`src/rtl/key_scan_arb.sv`:
```
// key_scan_arb: round-robin key scanner sharing one debounce counter.
// Each raw key is synchronized, then a pointer walks the keys looking for
// a level that differs from the debounced copy. The first mismatch claims
// the shared counter. The new level is committed once it has held for
// DEB_DELAY+1 cycles. A commit produces a one-cycle press or release pulse,
// and each committed press inverts the key's ctrl bit.
// Optional feature: define KEY_LONG_PRESS_EN to add a long-press timer that
// pulses key_long[i] LONG_DELAY cycles after the newest committed press.
module key_scan_arb #(
  parameter int KEY_NUM    = 4,
  parameter int DEB_DELAY  = 20'h7_ffff,
  parameter int LONG_DELAY = 24'hff_ffff
) (
  input  logic                       clk,
  input  logic                       rst_n,
  input  logic [KEY_NUM-1:0]         key,
  output logic [KEY_NUM-1:0]         key_stable,
  output logic [KEY_NUM-1:0]         key_press,
  output logic [KEY_NUM-1:0]         key_release,
  output logic [KEY_NUM-1:0]         ctrl,
  output logic [KEY_NUM-1:0]         key_long,
  output logic                       busy,
  output logic [$clog2(KEY_NUM)-1:0] cur_idx
);

  localparam int IDX_W = $clog2(KEY_NUM);
  localparam int CNT_W = $clog2(DEB_DELAY + 1);

  typedef enum logic {SCAN, DEB} state_t;

  state_t             state, state_nx;
  logic [KEY_NUM-1:0] key_meta, key_sync;
  logic [IDX_W-1:0]   ptr, ptr_nx, cur_idx_nx;
  logic [CNT_W-1:0]   cnt, cnt_nx;
  logic [KEY_NUM-1:0] stable_nx, ctrl_nx, press_nx, release_nx;

  // Advance a key index, wrapping from the last key back to key 0.
  function automatic logic [IDX_W-1:0] wrap_inc(input logic [IDX_W-1:0] i);
    return (i == IDX_W'(KEY_NUM - 1)) ? '0 : i + IDX_W'(1);
  endfunction

  // Two-flop synchronizer. It resets to "released" so no phantom press appears.
  always_ff @(posedge clk) begin
    if (!rst_n) begin
      key_meta <= '1;
      key_sync <= '1;
    end else begin
      // NOTE: sequential state uses non-blocking assignments, so every flop
      // samples pre-edge values and the two synchronizer stages stay distinct.
      key_meta <= key;
      key_sync <= key_meta;
    end
  end

  // Scan/debounce next-state logic and commit decode.
  always_comb begin
    // NOTE: every output of this block gets a default first, so no path can
    // leave one unassigned and infer a latch.
    state_nx   = state;
    ptr_nx     = ptr;
    cur_idx_nx = cur_idx;
    cnt_nx     = cnt;
    stable_nx  = key_stable;
    ctrl_nx    = ctrl;
    press_nx   = '0;
    release_nx = '0;
    case (state)
      SCAN: begin
        if (key_sync[ptr] != key_stable[ptr]) begin
          state_nx   = DEB;
          cur_idx_nx = ptr;
          cnt_nx     = '0;
        end else begin
          ptr_nx = wrap_inc(ptr);
        end
      end
      DEB: begin
        if (key_sync[cur_idx] == key_stable[cur_idx]) begin
          // Bounce: drop the candidate silently and resume after this key.
          state_nx = SCAN;
          ptr_nx   = wrap_inc(cur_idx);
        end else if (cnt < CNT_W'(DEB_DELAY)) begin
          cnt_nx = cnt + CNT_W'(1);
        end else begin
          state_nx           = SCAN;
          ptr_nx             = wrap_inc(cur_idx);
          stable_nx[cur_idx] = key_sync[cur_idx];
          if (!key_sync[cur_idx]) begin
            press_nx[cur_idx] = 1'b1;
            ctrl_nx[cur_idx]  = ~ctrl[cur_idx];
          end else begin
            release_nx[cur_idx] = 1'b1;
          end
        end
      end
      default: state_nx = SCAN;
    endcase
  end

  // State register. Reset here also discards any debounce in progress.
  always_ff @(posedge clk) begin
    if (!rst_n) begin
      state       <= SCAN;
      ptr         <= '0;
      cur_idx     <= '0;
      cnt         <= '0;
      key_stable  <= '1;
      ctrl        <= '0;
      key_press   <= '0;
      key_release <= '0;
    end else begin
      state       <= state_nx;
      ptr         <= ptr_nx;
      cur_idx     <= cur_idx_nx;
      cnt         <= cnt_nx;
      key_stable  <= stable_nx;
      ctrl        <= ctrl_nx;
      key_press   <= press_nx;
      key_release <= release_nx;
    end
  end

  assign busy = (state == DEB);

`ifdef KEY_LONG_PRESS_EN
  localparam int LONG_W = $clog2(LONG_DELAY + 1);

  logic             long_act;
  logic [IDX_W-1:0] long_idx;
  logic [LONG_W-1:0] long_cnt;

  // Single long-press timer. The newest committed press re-arms it, and a
  // release commit of the tracked key clears it.
  always_ff @(posedge clk) begin
    if (!rst_n) begin
      long_act <= 1'b0;
      long_idx <= '0;
      long_cnt <= '0;
      key_long <= '0;
    end else begin
      key_long <= '0;
      if (press_nx != '0) begin
        long_act <= 1'b1;
        long_idx <= cur_idx;
        long_cnt <= '0;
      end else if (long_act) begin
        if (release_nx[long_idx]) begin
          long_act <= 1'b0;
        end else if (!key_stable[long_idx]) begin
          // The count is 0 in the press-pulse cycle, so the pulse registered
          // at LONG_DELAY-1 lands exactly LONG_DELAY cycles after the press.
          if (long_cnt == LONG_W'(LONG_DELAY - 1)) begin
            key_long[long_idx] <= 1'b1;
            long_act           <= 1'b0;
          end else begin
            long_cnt <= long_cnt + LONG_W'(1);
          end
        end
      end
    end
  end
`else
  assign key_long = '0;
`endif

endmodule

```
`config.mk`:
```
export PLATFORM = ihp-sg13g2
export DESIGN_NAME = key_scan_arb
export DESIGN_NICKNAME = d
export VERILOG_FILES = /design/src/rtl/key_scan_arb.sv
export SDC_FILE = /design/constraint.sdc
export NUM_CORES = 1
export LEC_CHECK = 0
export ABC_AREA = 1
export BUFFER_PORTS_ARGS = -buffer_cell sg13g2_buf_2
export CORE_MARGIN = 17
export CORE_UTILIZATION = 35
export DETAILED_ROUTE_END_ITERATION = 12
export GPL_ROUTABILITY_DRIVEN = 0
export GPL_TIMING_DRIVEN = 0
export PLACE_DENSITY_LB_ADDON = 0.15
export SYNTH_ARGS = -nofsm -noshare
export SYNTH_HDL_FRONTEND = slang
export SYNTH_SLANG_ARGS = --single-unit
export TNS_END_PERCENT = 30
```
`constraint.sdc`:
```
create_clock -name clk -period 2.7 [get_ports clk]
set_input_delay 0.135 -clock clk [delete_from_list [all_inputs] [get_ports clk]]
set_output_delay 0.135 -clock clk [all_outputs]
set_load 0.05 [all_outputs]
```
* Yosys cells after proc, flatten, opt, wreduce, memory -nomap -nowiden
Index checks and enable logic that the tools add are counted. W data, S select, Z words.
Storage, ports and cells: output and inout bits 23, logic and storage cells 68, flip-flop bits (word level) 48, input port bits 6
Operators by class: reductions and logical operators 8, bitwise logic cells 6, multiplexer cells 28, add/sub/neg operators 3, equal/unequal tests 9, order comparisons 4
Operators with widths (count):
- $mux W19 | 3
- $pmux W19 S2 | 1
- $add A19 B1 Y19 const B | 1
- $lt A19 B19 Y1 const B | 1
- $bmux W1 S2 | 5
- $mux W2 | 5
- $reduce_or A5 Y1 | 2
- $mux W1 | 9
- $bwmux W4 | 2
- $lt A2 B3 Y1 const B | 2
- $ne A2 B2 Y1 const B | 3
- $not A1 Y1 | 6
- $reduce_and A3 Y1 | 2
- $add A2 B1 Y2 const B | 2
- $eq A2 B2 Y1 const B | 2
- $pmux W2 S2 | 1
- $reduce_and A2 Y1 | 2
- $reduce_and A4 Y1 | 1
- $ne A3 B3 Y1 const B | 1
- $demux W1 S2 | 1
- $ge A2 B1 Y1 const B | 1
- $ne A2 B1 Y1 const B | 1
- $pmux W1 S2 | 1
- $eq A1 B1 Y1 | 1
- other kinds (2) | 2

* Depth between registers and ports, before layout
Gate-level depths: netlist (run 1).
depth in word-level cells 5, mapped depth 14, gate-level depth less buffers 14

* Least setup slack after synthesis (run 1)
OpenSTA, ideal clock, no wires.
path type flip-flop to flip-flop, start reg cnt[0], end reg cnt[9], buffers on the path 1, clock period less this slack 1.873 ns, cell stages (with the launch flop) 15, data required time 2.574 ns, arrival time 1.746 ns, path slack 0.827 ns, setup time 0.126 ns, cell sequence dfrbpq_1 nand3_1 nor3_2 nand4_1 nor3_2 nand4_1 nor3_2 nand3_1 nor2b_2 nand2_2 nand2_2 nand2_2 buf_4 nand2_2 a21oi_1
On the way: longest elaborated chain between the ends 4, elaborated cells on any way between the ends 7, those cells by class 1 x add/sub; 1 x order compare; 1 x eq/ne; 3 x mux; 1 x reduce/logical
RTL lines:
- start, declared | RTL line 34 | logic [CNT_W-1:0] cnt, cnt_nx;
- start signal, assigned | RTL line 115 | cnt <= cnt_nx;
- $add A19 B1 Y19 | RTL line 83 | cnt_nx = cnt + CNT_W'(1);
- $mux W19 | RTL line 82 | end else if (cnt < CNT_W'(DEB_DELAY)) begin
- $mux W19 | RTL line 78 | if (key_sync[cur_idx] == key_stable[cur_idx]) begin
- $pmux W19 S2 | RTL line 67 | case (state)
Parallel ways exist; a longest one is shown, timed or not. The select of a mux whose other input is x is not followed. A chain may end at the register's enable or synchronous reset.

* Worst setup path in the final report (run 1)
start reg cnt[0], end reg ptr[1]
On the way: longest elaborated chain between the ends 3
RTL lines:
- $lt A19 B19 Y1 | RTL line 82
- $ne A3 B3 Y1 (no line)
- $reduce_and A2 Y1 (no line)
- end signal, assigned | RTL line 113 | ptr <= ptr_nx;
- end, declared | RTL line 33 | logic [IDX_W-1:0] ptr, ptr_nx, cur_idx_nx;
Every way passes these cells.

==> impl_results.md, run 1 <==
* Pwr dens at approximately 310 mW/mm^2
* Rows at 29
* Outcome: completed
* Max VDD drop at about 7500 uV
* RSZ-0062 raised after global routing: true
* Fmax at slightly below 400 MHz
* Filler cell count at about 810
* Die Width at around 150 um
* Iteration-0 DRC Markers at 110
* Drt wl/cell at between 15 and 20 um
* Clock-pin transition on the worst setup and hold timing paths at 50 ps
* Placed cells at between 300 and 400
* Num ports at 29
* Share of cells above drive strength 1 at 14.5%
* Port Buf Inserts at 24
* Vias per inst at between 5 and 6
* Hold Vio Cnt, Final at 0
* Post-route cell area at between 0.005 and 0.006 mm^2
* Register area share after synthesis at between 50% and 60%
* Area of the multi-input gates at between 0.0015 and 0.002 mm^2
* Max-fanout violation count at 0
* Worst skew pair latency at around 230 ps
* Leak at 442 nW
* # setup viols final at 0
* Via count at approximately 2.2k
* Kind of cell adding the most delay to the critical path: simple AND/OR/NAND/NOR gates
* Deepest level of the CTS H-tree at 3
* CP cell instances: nand3_1 > nor3_2 > nand4_1 > buf_2 > nor3_2 > nand4_1 > nor3_2 > nand3_1 > nor2b_2 > nand2_2 > nand2_2 > buf_4 > nand2_2 > buf_4 > buf_1 > o21ai_1
* Hold buffer count at cts at 0
* Netlist Area Pre-Place at 0.00458 mm^2
* Max-slew headroom at 89.0%
* Most frequent cells in the layout: dfrbpq_1, tiehi, buf_1
* GRT Resource Usage Total at 5.23%
* CP arrival at roughly 2600 ps
* Inserted Clock Buffers at 9
* Pin slew with the least headroom to its limit at roughly 280 ps
* Tap cell count at 0
* Vias in the first global route at around 2.1k
* Final Critical Period at 2510 ps
* Post-route ant nets at 0
* Fin crit share at between 90 and 100%
* CP Capture Type: flop
* Kind of critical path: reg2reg
* Worst hold path type: in2reg
* Mapped Avg Cell Area at around 15 um^2
* Core area at roughly 0.012 mm^2
* Number of distinct library cells after synthesis at 29
* Max stage delay on crit path at around 230 ps
* Maximum capacitance violations at 0
* Root Buffer: buf_4
* Area Overhead vs Synth at 21.1%
* Routed WL at 8.13 mm
* Crit-path slowest cell: dfrbpq_1
* Peak fanout along the critical path at 8
* Finished Layout Cells at approximately 420
* CP bufs+invs at 4
* Cell Area, Placed at around 0.0053 mm^2
* CP startpoint kind: flop
* FF+latch count, synth at 48
* Initial antenna violation count at 0
* ANT cells at 0
* Pre-antenna DRT Iters at 4
* Placed wire-length estimate at 6.06 mm
* Initial Util at between 30% and 40%
* Max Buffers Root-to-Sink at 2
* Final Max Tran Viols at 0
* Global-route wire length before repair at approximately 13 mm
* Post-Syn Instances at between 300 and 400
* Sink Count at between 40 and 50
* Worst EP required at about 2800 ps
* Layout Skew at roughly 8 ps
* R2R Setup Slk at approximately 190 ps
* Final #Nets at between 400 and 500
* Synth warn at 1
* # DRC at 0
* Grt total ovfl at 0
* Die area at roughly 0.022 mm^2
* CTS tree: done
* Die H at between 100 and 150 um
* Largest net degree at the start of global routing at 9
* Register area at roughly 0.0024 mm^2
cells in the mapped netlist (all sizes together):
cell type	number	area (um^2)
o21ai	9	81.6
buf	15	165
and2	2	18.1
a22oi	4	43.4
a21o	1	12.7
nand2	46	381
xnor2	4	58.1
tielo	1	7.26
nand3	28	254
nor2	38	276
or2	3	27.2
inv	29	160
dfrbpq	48	2350
tiehi	1	7.26
xor2	1	14.5
nand2b	14	127
nor3	22	229
a21oi	24	218
a221oi	1	14.5
dlygate4sd2	1	14.5
nor2b	5	49.0
nand4	7	76.2
through the flow:
stage               util (%)  power [W]  TNS [ps]  hold slack (ps)  setup slack [ps]
finish                  44.5    0.00175         0             60.0               187
global route            44.5    0.00185     -39.6             30.7             -39.6
CTS                     43.2    0.00176         0             46.6              6.21
detailed placement      42.2    0.00148         0              258              31.0
global placement        41.4    0.00145         0              255               430
floorplan                  -    0.00134         0              232               827
metal layers:
metal	wire length [um]	track usage, %	vias to the layer above
Metal1	-	-	1214
Metal5	0	0	-
Metal2	4290	12.4	940
Metal4	82	0	0
Metal3	3760	8.86	19
cell type report:
type / count / share of cell area [%]
Clock buffer: 9 / 2.35
Sequential cell: 48 / 42.3
Tie cell: 52 / 6.80
Inverter: 29 / 2.87
Multi-Input combinational cell: 209 / 33.8
Timing Repair Buffer: 58 / 8.56
Buffer: 16 / 3.23
worst register-to-register path, stage by stage (launching register included):
cell and delay, ps:
dfrbpq_1 230, nand3_1 150, nor3_2 150, nand4_1 130
buf_2 110, nor3_2 160, nand4_1 200, nor3_2 200
nand3_1 160, nor2b_2 100, nand2_2 60, nand2_2 70
buf_4 150, nand2_2 100, buf_4 110, buf_1 140
o21ai_1 140
kinds of logic (layout without fill, tap and decap cells):
kind of cell / count (synthesis) / in the layout / synth area share (%)
and+or+nand+nor: 165 / 165 / 31.3
DFF: 48 / 48 / 51.3
buffers and inverters: 45 / 112 / 7.40
AOI/OAI and AO/OA: 39 / 39 / 8.07
xor gates and xnor gates: 5 / 5 / 1.58
other: 2 / 52 / 0.317
worst paths after layout:
path | start | endpoint | cells past startpoint
max | cnt[0] | ptr[1] | 16
min | key[0] | key_meta[0] | 2
max reg2reg | cnt[0] | ptr[1] | 16
min reg2reg | key_meta[2] | key_sync[2] | 1
sequential cells by signal, indices dropped and copies added (netlist names):
register,flops
cur_idx,2
busy,1
key_sync,4
ctrl,4
key_stable,4
key_press,4
ptr,2
cnt,19
key_meta,4
key_release,4
what timing repair did:
action | CTS | global route
setup buffers | 0 | 21
gates resized for setup | 0 | 3
setup endpoints to repair | 0 | 20
power by group:
part           switching (W)  internal, W  total [W]
Clock               0.000145     0.000123   0.000268
Sequential         0.0000326     0.000991    0.00102
Combinational       0.000304     0.000151   0.000455
Power figures use the tool's default switching activity.
==> inputs of run 2 (changes only) <==
CORE_ASPECT_RATIO = 0.9   (was not set)
==> impl_results.md, run 2 (synthesis gave the netlist of run 1 again) <==
* Reg2Reg Depth at 16
* Pin slew with the least headroom to its limit at roughly 280 ps
* Clock-pin transition on the worst setup and hold timing paths at 50 ps
* Maximum capacitance violations at 0
* Final Max Tran Viols at 0
* Metal3 WL post-DR at ~3.6 mm
* Final Critical Period at between 2000 and 2500 ps
* Final #Nets at just over 400
* Layout Skew at 6.24 ps
* Sink Count at 48
* Area Overhead vs Synth at 18.3%
* Largest net degree at the start of global routing at 9
* R2R Setup Slk at between 200 and 300 ps
* ANT cells at 0
* Outcome: completed
* Peak fanout along the critical path at 8
* Deepest level of the CTS H-tree at 3
* Initial Util at a little over a third
* Vias in the first global route at 2,228
* Hold EP: key_meta[0]
* Share of cells above drive strength 1 at 15.1%
* GRT Resource Usage Total at 5.24%
* RR Endpoint: ptr[1]
* Via count at between 2k and 2.5k
* Hold Vio Cnt, Final at 0
* Pre-antenna DRT Iters at 4
* CP arrival at approximately 2500 ps
* RSZ-0062 raised after global routing: true
* Tap cell count at 0
* Crit-path slowest cell: dfrbpq_1
* Max VDD drop at 6170 uV
* CP cell instances: nand3_1 > nor3_2 > nand4_1 > buf_2 > nor3_2 > nand4_1 > nor3_2 > nand3_1 > nor2b_2 > nand2_2 > nand2_2 > buf_2 > nand2_2 > buf_4 > buf_1 > o21ai_1
* CP Capture Type: flop
* Kind of cell adding the most delay to the critical path: simple AND/OR/NAND/NOR gates
* Rows at 28
* Drt wl/cell at 19.2 um
* DP Worst Slack at ~85 ps
* Worst skew pair latency at about 240 ps
* Beginning of the worst hold path: key[0]
* Vias per inst at 5.16
* Routed WL at approximately 7.7 mm
* Kind of critical path: reg2reg
* Die H at around 140 um
* Metal4 WL at just under 100 um
* Finished Layout Cells at 404
* WL Metal2 at 4.02 mm
* Pwr dens at about 320 mW/mm^2
* Grt total ovfl at 0
* Leak at 466 nW
* Launch point of the worst reg-to-reg path: cnt[1]
* Most frequent cells in the layout: dfrbpq_1, tiehi, nor2_1
* Worst EP required at between 2000 and 3000 ps
* Max stage delay on crit path at 220 ps
* Port Buf Inserts at 24
* Post-route ant nets at 0
* Fin util at between 40% and 50%
* Placed wire-length estimate at ~6.0 mm
* Max-fanout violation count at 0
* Max Buffers Root-to-Sink at 2
* Hold buffer count at cts at 0
* Max-slew headroom at 89.0%
* Die Width at around 150 um
* Initial antenna violation count at 0
* Post-route setup slack at 272 ps
* # setup viols final at 0
* Worst hold path type: in2reg
* Root Buffer: buf_4
* Reg with most FFs: cnt
* Global-route wire length before repair at approximately 13 mm
* Fin crit share at 89.9%
* Num ports at 29
* CTS tree: done
* Fmax at 412 MHz
* Core area at 0.0127 mm^2
* Inserted Clock Buffers at 9
* CP startpoint kind: flop
* Die area at about 0.022 mm^2
* Hold Crit Depth at 2
* Largest register FFs at 19
* Iteration-0 DRC Markers at approximately 140
* # DRC at 0
* CP bufs+invs at 4
* Placed cells at ~400
[run 2: what timing repair did]
item                                    in CTS  in global routing
setup buffers                                0                  4
hold endpoints to repair                     0                  0
endpoints found under the setup margin       0                 18
resized for setup                            0                  2
[run 2: cell type report]
type                    count  area (um^2)
flip-flops and latches     48         2350
clock buffers               9          131
inverters                  29          160
fillers                   820         7280
multi-input cells         209         1880
repair buffers             41          347
plain buffers              16          180
tie cells                  52          377
[run 2: worst max path at each step]
stage | slack [ps] | startpoint | endpoint | cells after the start
after floorplan | 830 | cnt[0] | cnt[9] | 14
after global placement | 450 | cnt[0] | key_stable[1] | 11
after detailed placement | 90 | cnt[0] | cnt[10] | 16
after CTS | 70 | cnt[1] | cnt[7] | 16
after global routing | -50 | cnt[1] | cnt[16] | 16
final | 270 | cnt[1] | ptr[1] | 16
[run 2: routing by layer]
layer / share of wire [%] / GRT usage (%) / up-vias
Metal1: - / - / 1179
Metal2: 52 / 12.4 / 885
Metal3: 47 / 8.96 / 21
Metal4: 1.3 / 0 / 0
Metal5: 0 / 0 / -
[run 2: worst register-to-register path: stages, from the launching register on]
cell	delay, ps
dfrbpq_1	220
nand3_1	150
nor3_2	150
nand4_1	140
buf_2	120
nor3_2	130
nand4_1	210
nor3_2	200
nand3_1	150
nor2b_2	100
nand2_2	70
nand2_2	60
buf_2	150
nand2_2	100
buf_4	100
buf_1	130
o21ai_1	120
[run 2: where the power goes]
group          internal (W)  switching (W)  total, W
Sequential         0.000990      0.0000329   0.00102
Clock              0.000123       0.000154  0.000277
Combinational      0.000150       0.000289  0.000439
[run 2: per-stage QoR]
step | setup TNS, ps | area [um^2] | power (W) | hold slack, ps
6_report | 0 | 5430 | 0.00174 | 52.8
5_1_grt | -286 | 5430 | 0.00184 | 18.7
4_1_cts | 0 | 5390 | 0.00175 | 35.7
3_5_place_dp | 0 | 5260 | 0.00147 | 255
3_3_place_gp | 0 | 5170 | 0.00144 | 256
2_1_floorplan | 0 | 4950 | 0.00134 | 232
==> inputs of run 3 (changes only) <==
MAX_ROUTING_LAYER = Metal4   (was not set)
==> impl_results.md, run 3 (synthesis gave the netlist of run 1 again) <==
* Reg2Reg Depth at 16
* Inserted Clock Buffers at 9
* Routed WL at 7.74 mm
* Rows at 28
* Worst skew pair latency at ~240 ps
* Grt total ovfl at 0
* Max Buffers Root-to-Sink at 2
* Outcome: completed
* ANT cells at 0
* Die area at 0.0220 mm^2
* Final #Nets at 412
* Peak fanout along the critical path at 8
* Layout Skew at approximately 4.6 ps
* Most frequent cells in the layout: dfrbpq_1, tiehi, nor2_1
* Post-route ant nets at 0
* Num ports at 29
* Max-slew headroom at 89.0%
* Drt wl/cell at about 19 um
* Cell Area, Placed at 0.00526 mm^2
* Max-fanout violation count at 0
* Kind of critical path: reg2reg
* CP arrival at 2540 ps
* Core area at 0.0127 mm^2
* Iteration-0 DRC Markers at 96
* CP startpoint kind: flop
* Vias in the first global route at 2,246
* CP Capture Type: flop
* Finished Layout Cells at roughly 400
* Hold WS at 50.7 ps
* Fin crit share at between 90% and 100%
* Launch point of the worst reg-to-reg path: cnt[1]
* Worst EP required at roughly 2800 ps
* Hold Crit Depth at 2
* Placed wire-length estimate at slightly below 6 mm
* Die Width at 155 um
* Pre-antenna DRT Iters at 4
* Placed cells at about 400
* Global-route wire length before repair at between 10 and 15 mm
* RR Endpoint: ptr[1]
* Tap cell count at 0
* Vias per inst at around 5.2
* Total power at about 0.0017 W
* Hold EP: key_meta[0]
* Maximum capacitance violations at 0
* RSZ-0062 raised after global routing: true
* # setup viols final at 0
* Metal3 WL post-DR at 3.60 mm
* Worst hold path type: in2reg
* Final Max Tran Viols at 0
* CTS tree: done
* CP cell instances: nand3_1 > nor3_2 > nand4_1 > buf_2 > nor3_2 > nand4_1 > nor3_2 > nand3_1 > nor2b_2 > nand2_2 > nand2_2 > buf_2 > nand2_2 > buf_4 > buf_1 > o21ai_1
* Area Overhead vs Synth at 18.3%
* R2R Setup Slk at about 270 ps
* Die H at 143 um
* Hold Vio Cnt, Final at 0
* Max VDD drop at ~6200 uV
* Final Critical Period at between 2000 and 2500 ps
* Beginning of the worst hold path: key[0]
* Fmax at 411 MHz
* Pwr dens at roughly 320 mW/mm^2
* Leak at between 400 and 500 nW
* WL Metal2 at between 4 and 5 mm
* Largest register FFs at 19
* Sink Count at 48
* Port Buf Inserts at 24
* Reg with most FFs: cnt
* Via count at roughly 2.1k
* Post-route cell area at 0.00543 mm^2
* CP bufs+invs at 4
* Metal4 WL at ~46 um
* Largest net degree at the start of global routing at 9
* Initial Util at between 30 and 40%
* Pin slew with the least headroom to its limit at between 200 and 300 ps
* Deepest level of the CTS H-tree at 3
* # DRC at 0
* Initial antenna violation count at 0
* Max stage delay on crit path at roughly 220 ps
* Clock-pin transition on the worst setup and hold timing paths at 50 ps
* Crit-path slowest cell: dfrbpq_1
* Kind of cell adding the most delay to the critical path: simple AND/OR/NAND/NOR gates
* Hold buffer count at cts at 0
* GRT Resource Usage Total at ~7.3%
* Share of cells above drive strength 1 at approximately 15%
* Root Buffer: buf_4
[run 3: cell counts in the layout (fill, tap and decap cells not counted)]
Identical to the previous run, type by type.
[run 3: worst max-delay path by stage]
stage / endpoint / startpoint / slack (ps) / depth (start not counted)
after floorplan: cnt[9] / cnt[0] / 830 / 14
after global placement: key_stable[1] / cnt[0] / 450 / 11
final: ptr[1] / cnt[1] / 270 / 16
after detailed placement: cnt[10] / cnt[0] / 90 / 16
after global routing: cnt[16] / cnt[0] / -50 / 16
after CTS: cnt[7] / cnt[1] / 70 / 16
[run 3: area by class of cell]
class,count,area [um^2]
tie cells,52,377
flip-flops and latches,48,2350
repair buffers,41,347
clock buffers,9,131
plain buffers,16,180
fillers,820,7280
inverters,29,160
multi-input cells,209,1880
[run 3: routing by layer]
layer / vias to the layer above / global-route usage (%) / part of all wire, %
Metal4: 0 / 0 / 0.59
Metal3: 20 / 8.73 / 46
Metal1: 1179 / - / -
Metal2: 900 / 12.6 / 53
Metal5: - / - / 0
[run 3: timing repair]
item | CTS | global route
setup buffers | 0 | 4
endpoints found under the setup margin | 0 | 18
gates resized for setup | 0 | 2
[run 3: report_power, final]
part / internal, W / total, W / switching (W)
clock: 0.000123 / 0.000277 / 0.000154
sequential: 0.000990 / 0.00102 / 0.0000334
combinational: 0.000150 / 0.000439 / 0.000289
total: 0.00126 / 0.00174 / 0.000477
[run 3: through the flow]
step	util [%]	TNS, ps	setup WS [ps]
floorplan	-	0	827
global placement	40.7	0	446
detailed placement	41.4	0	85.4
CTS	42.4	0	67.3
global route	42.7	-312	-53.0
finish	42.7	0	269
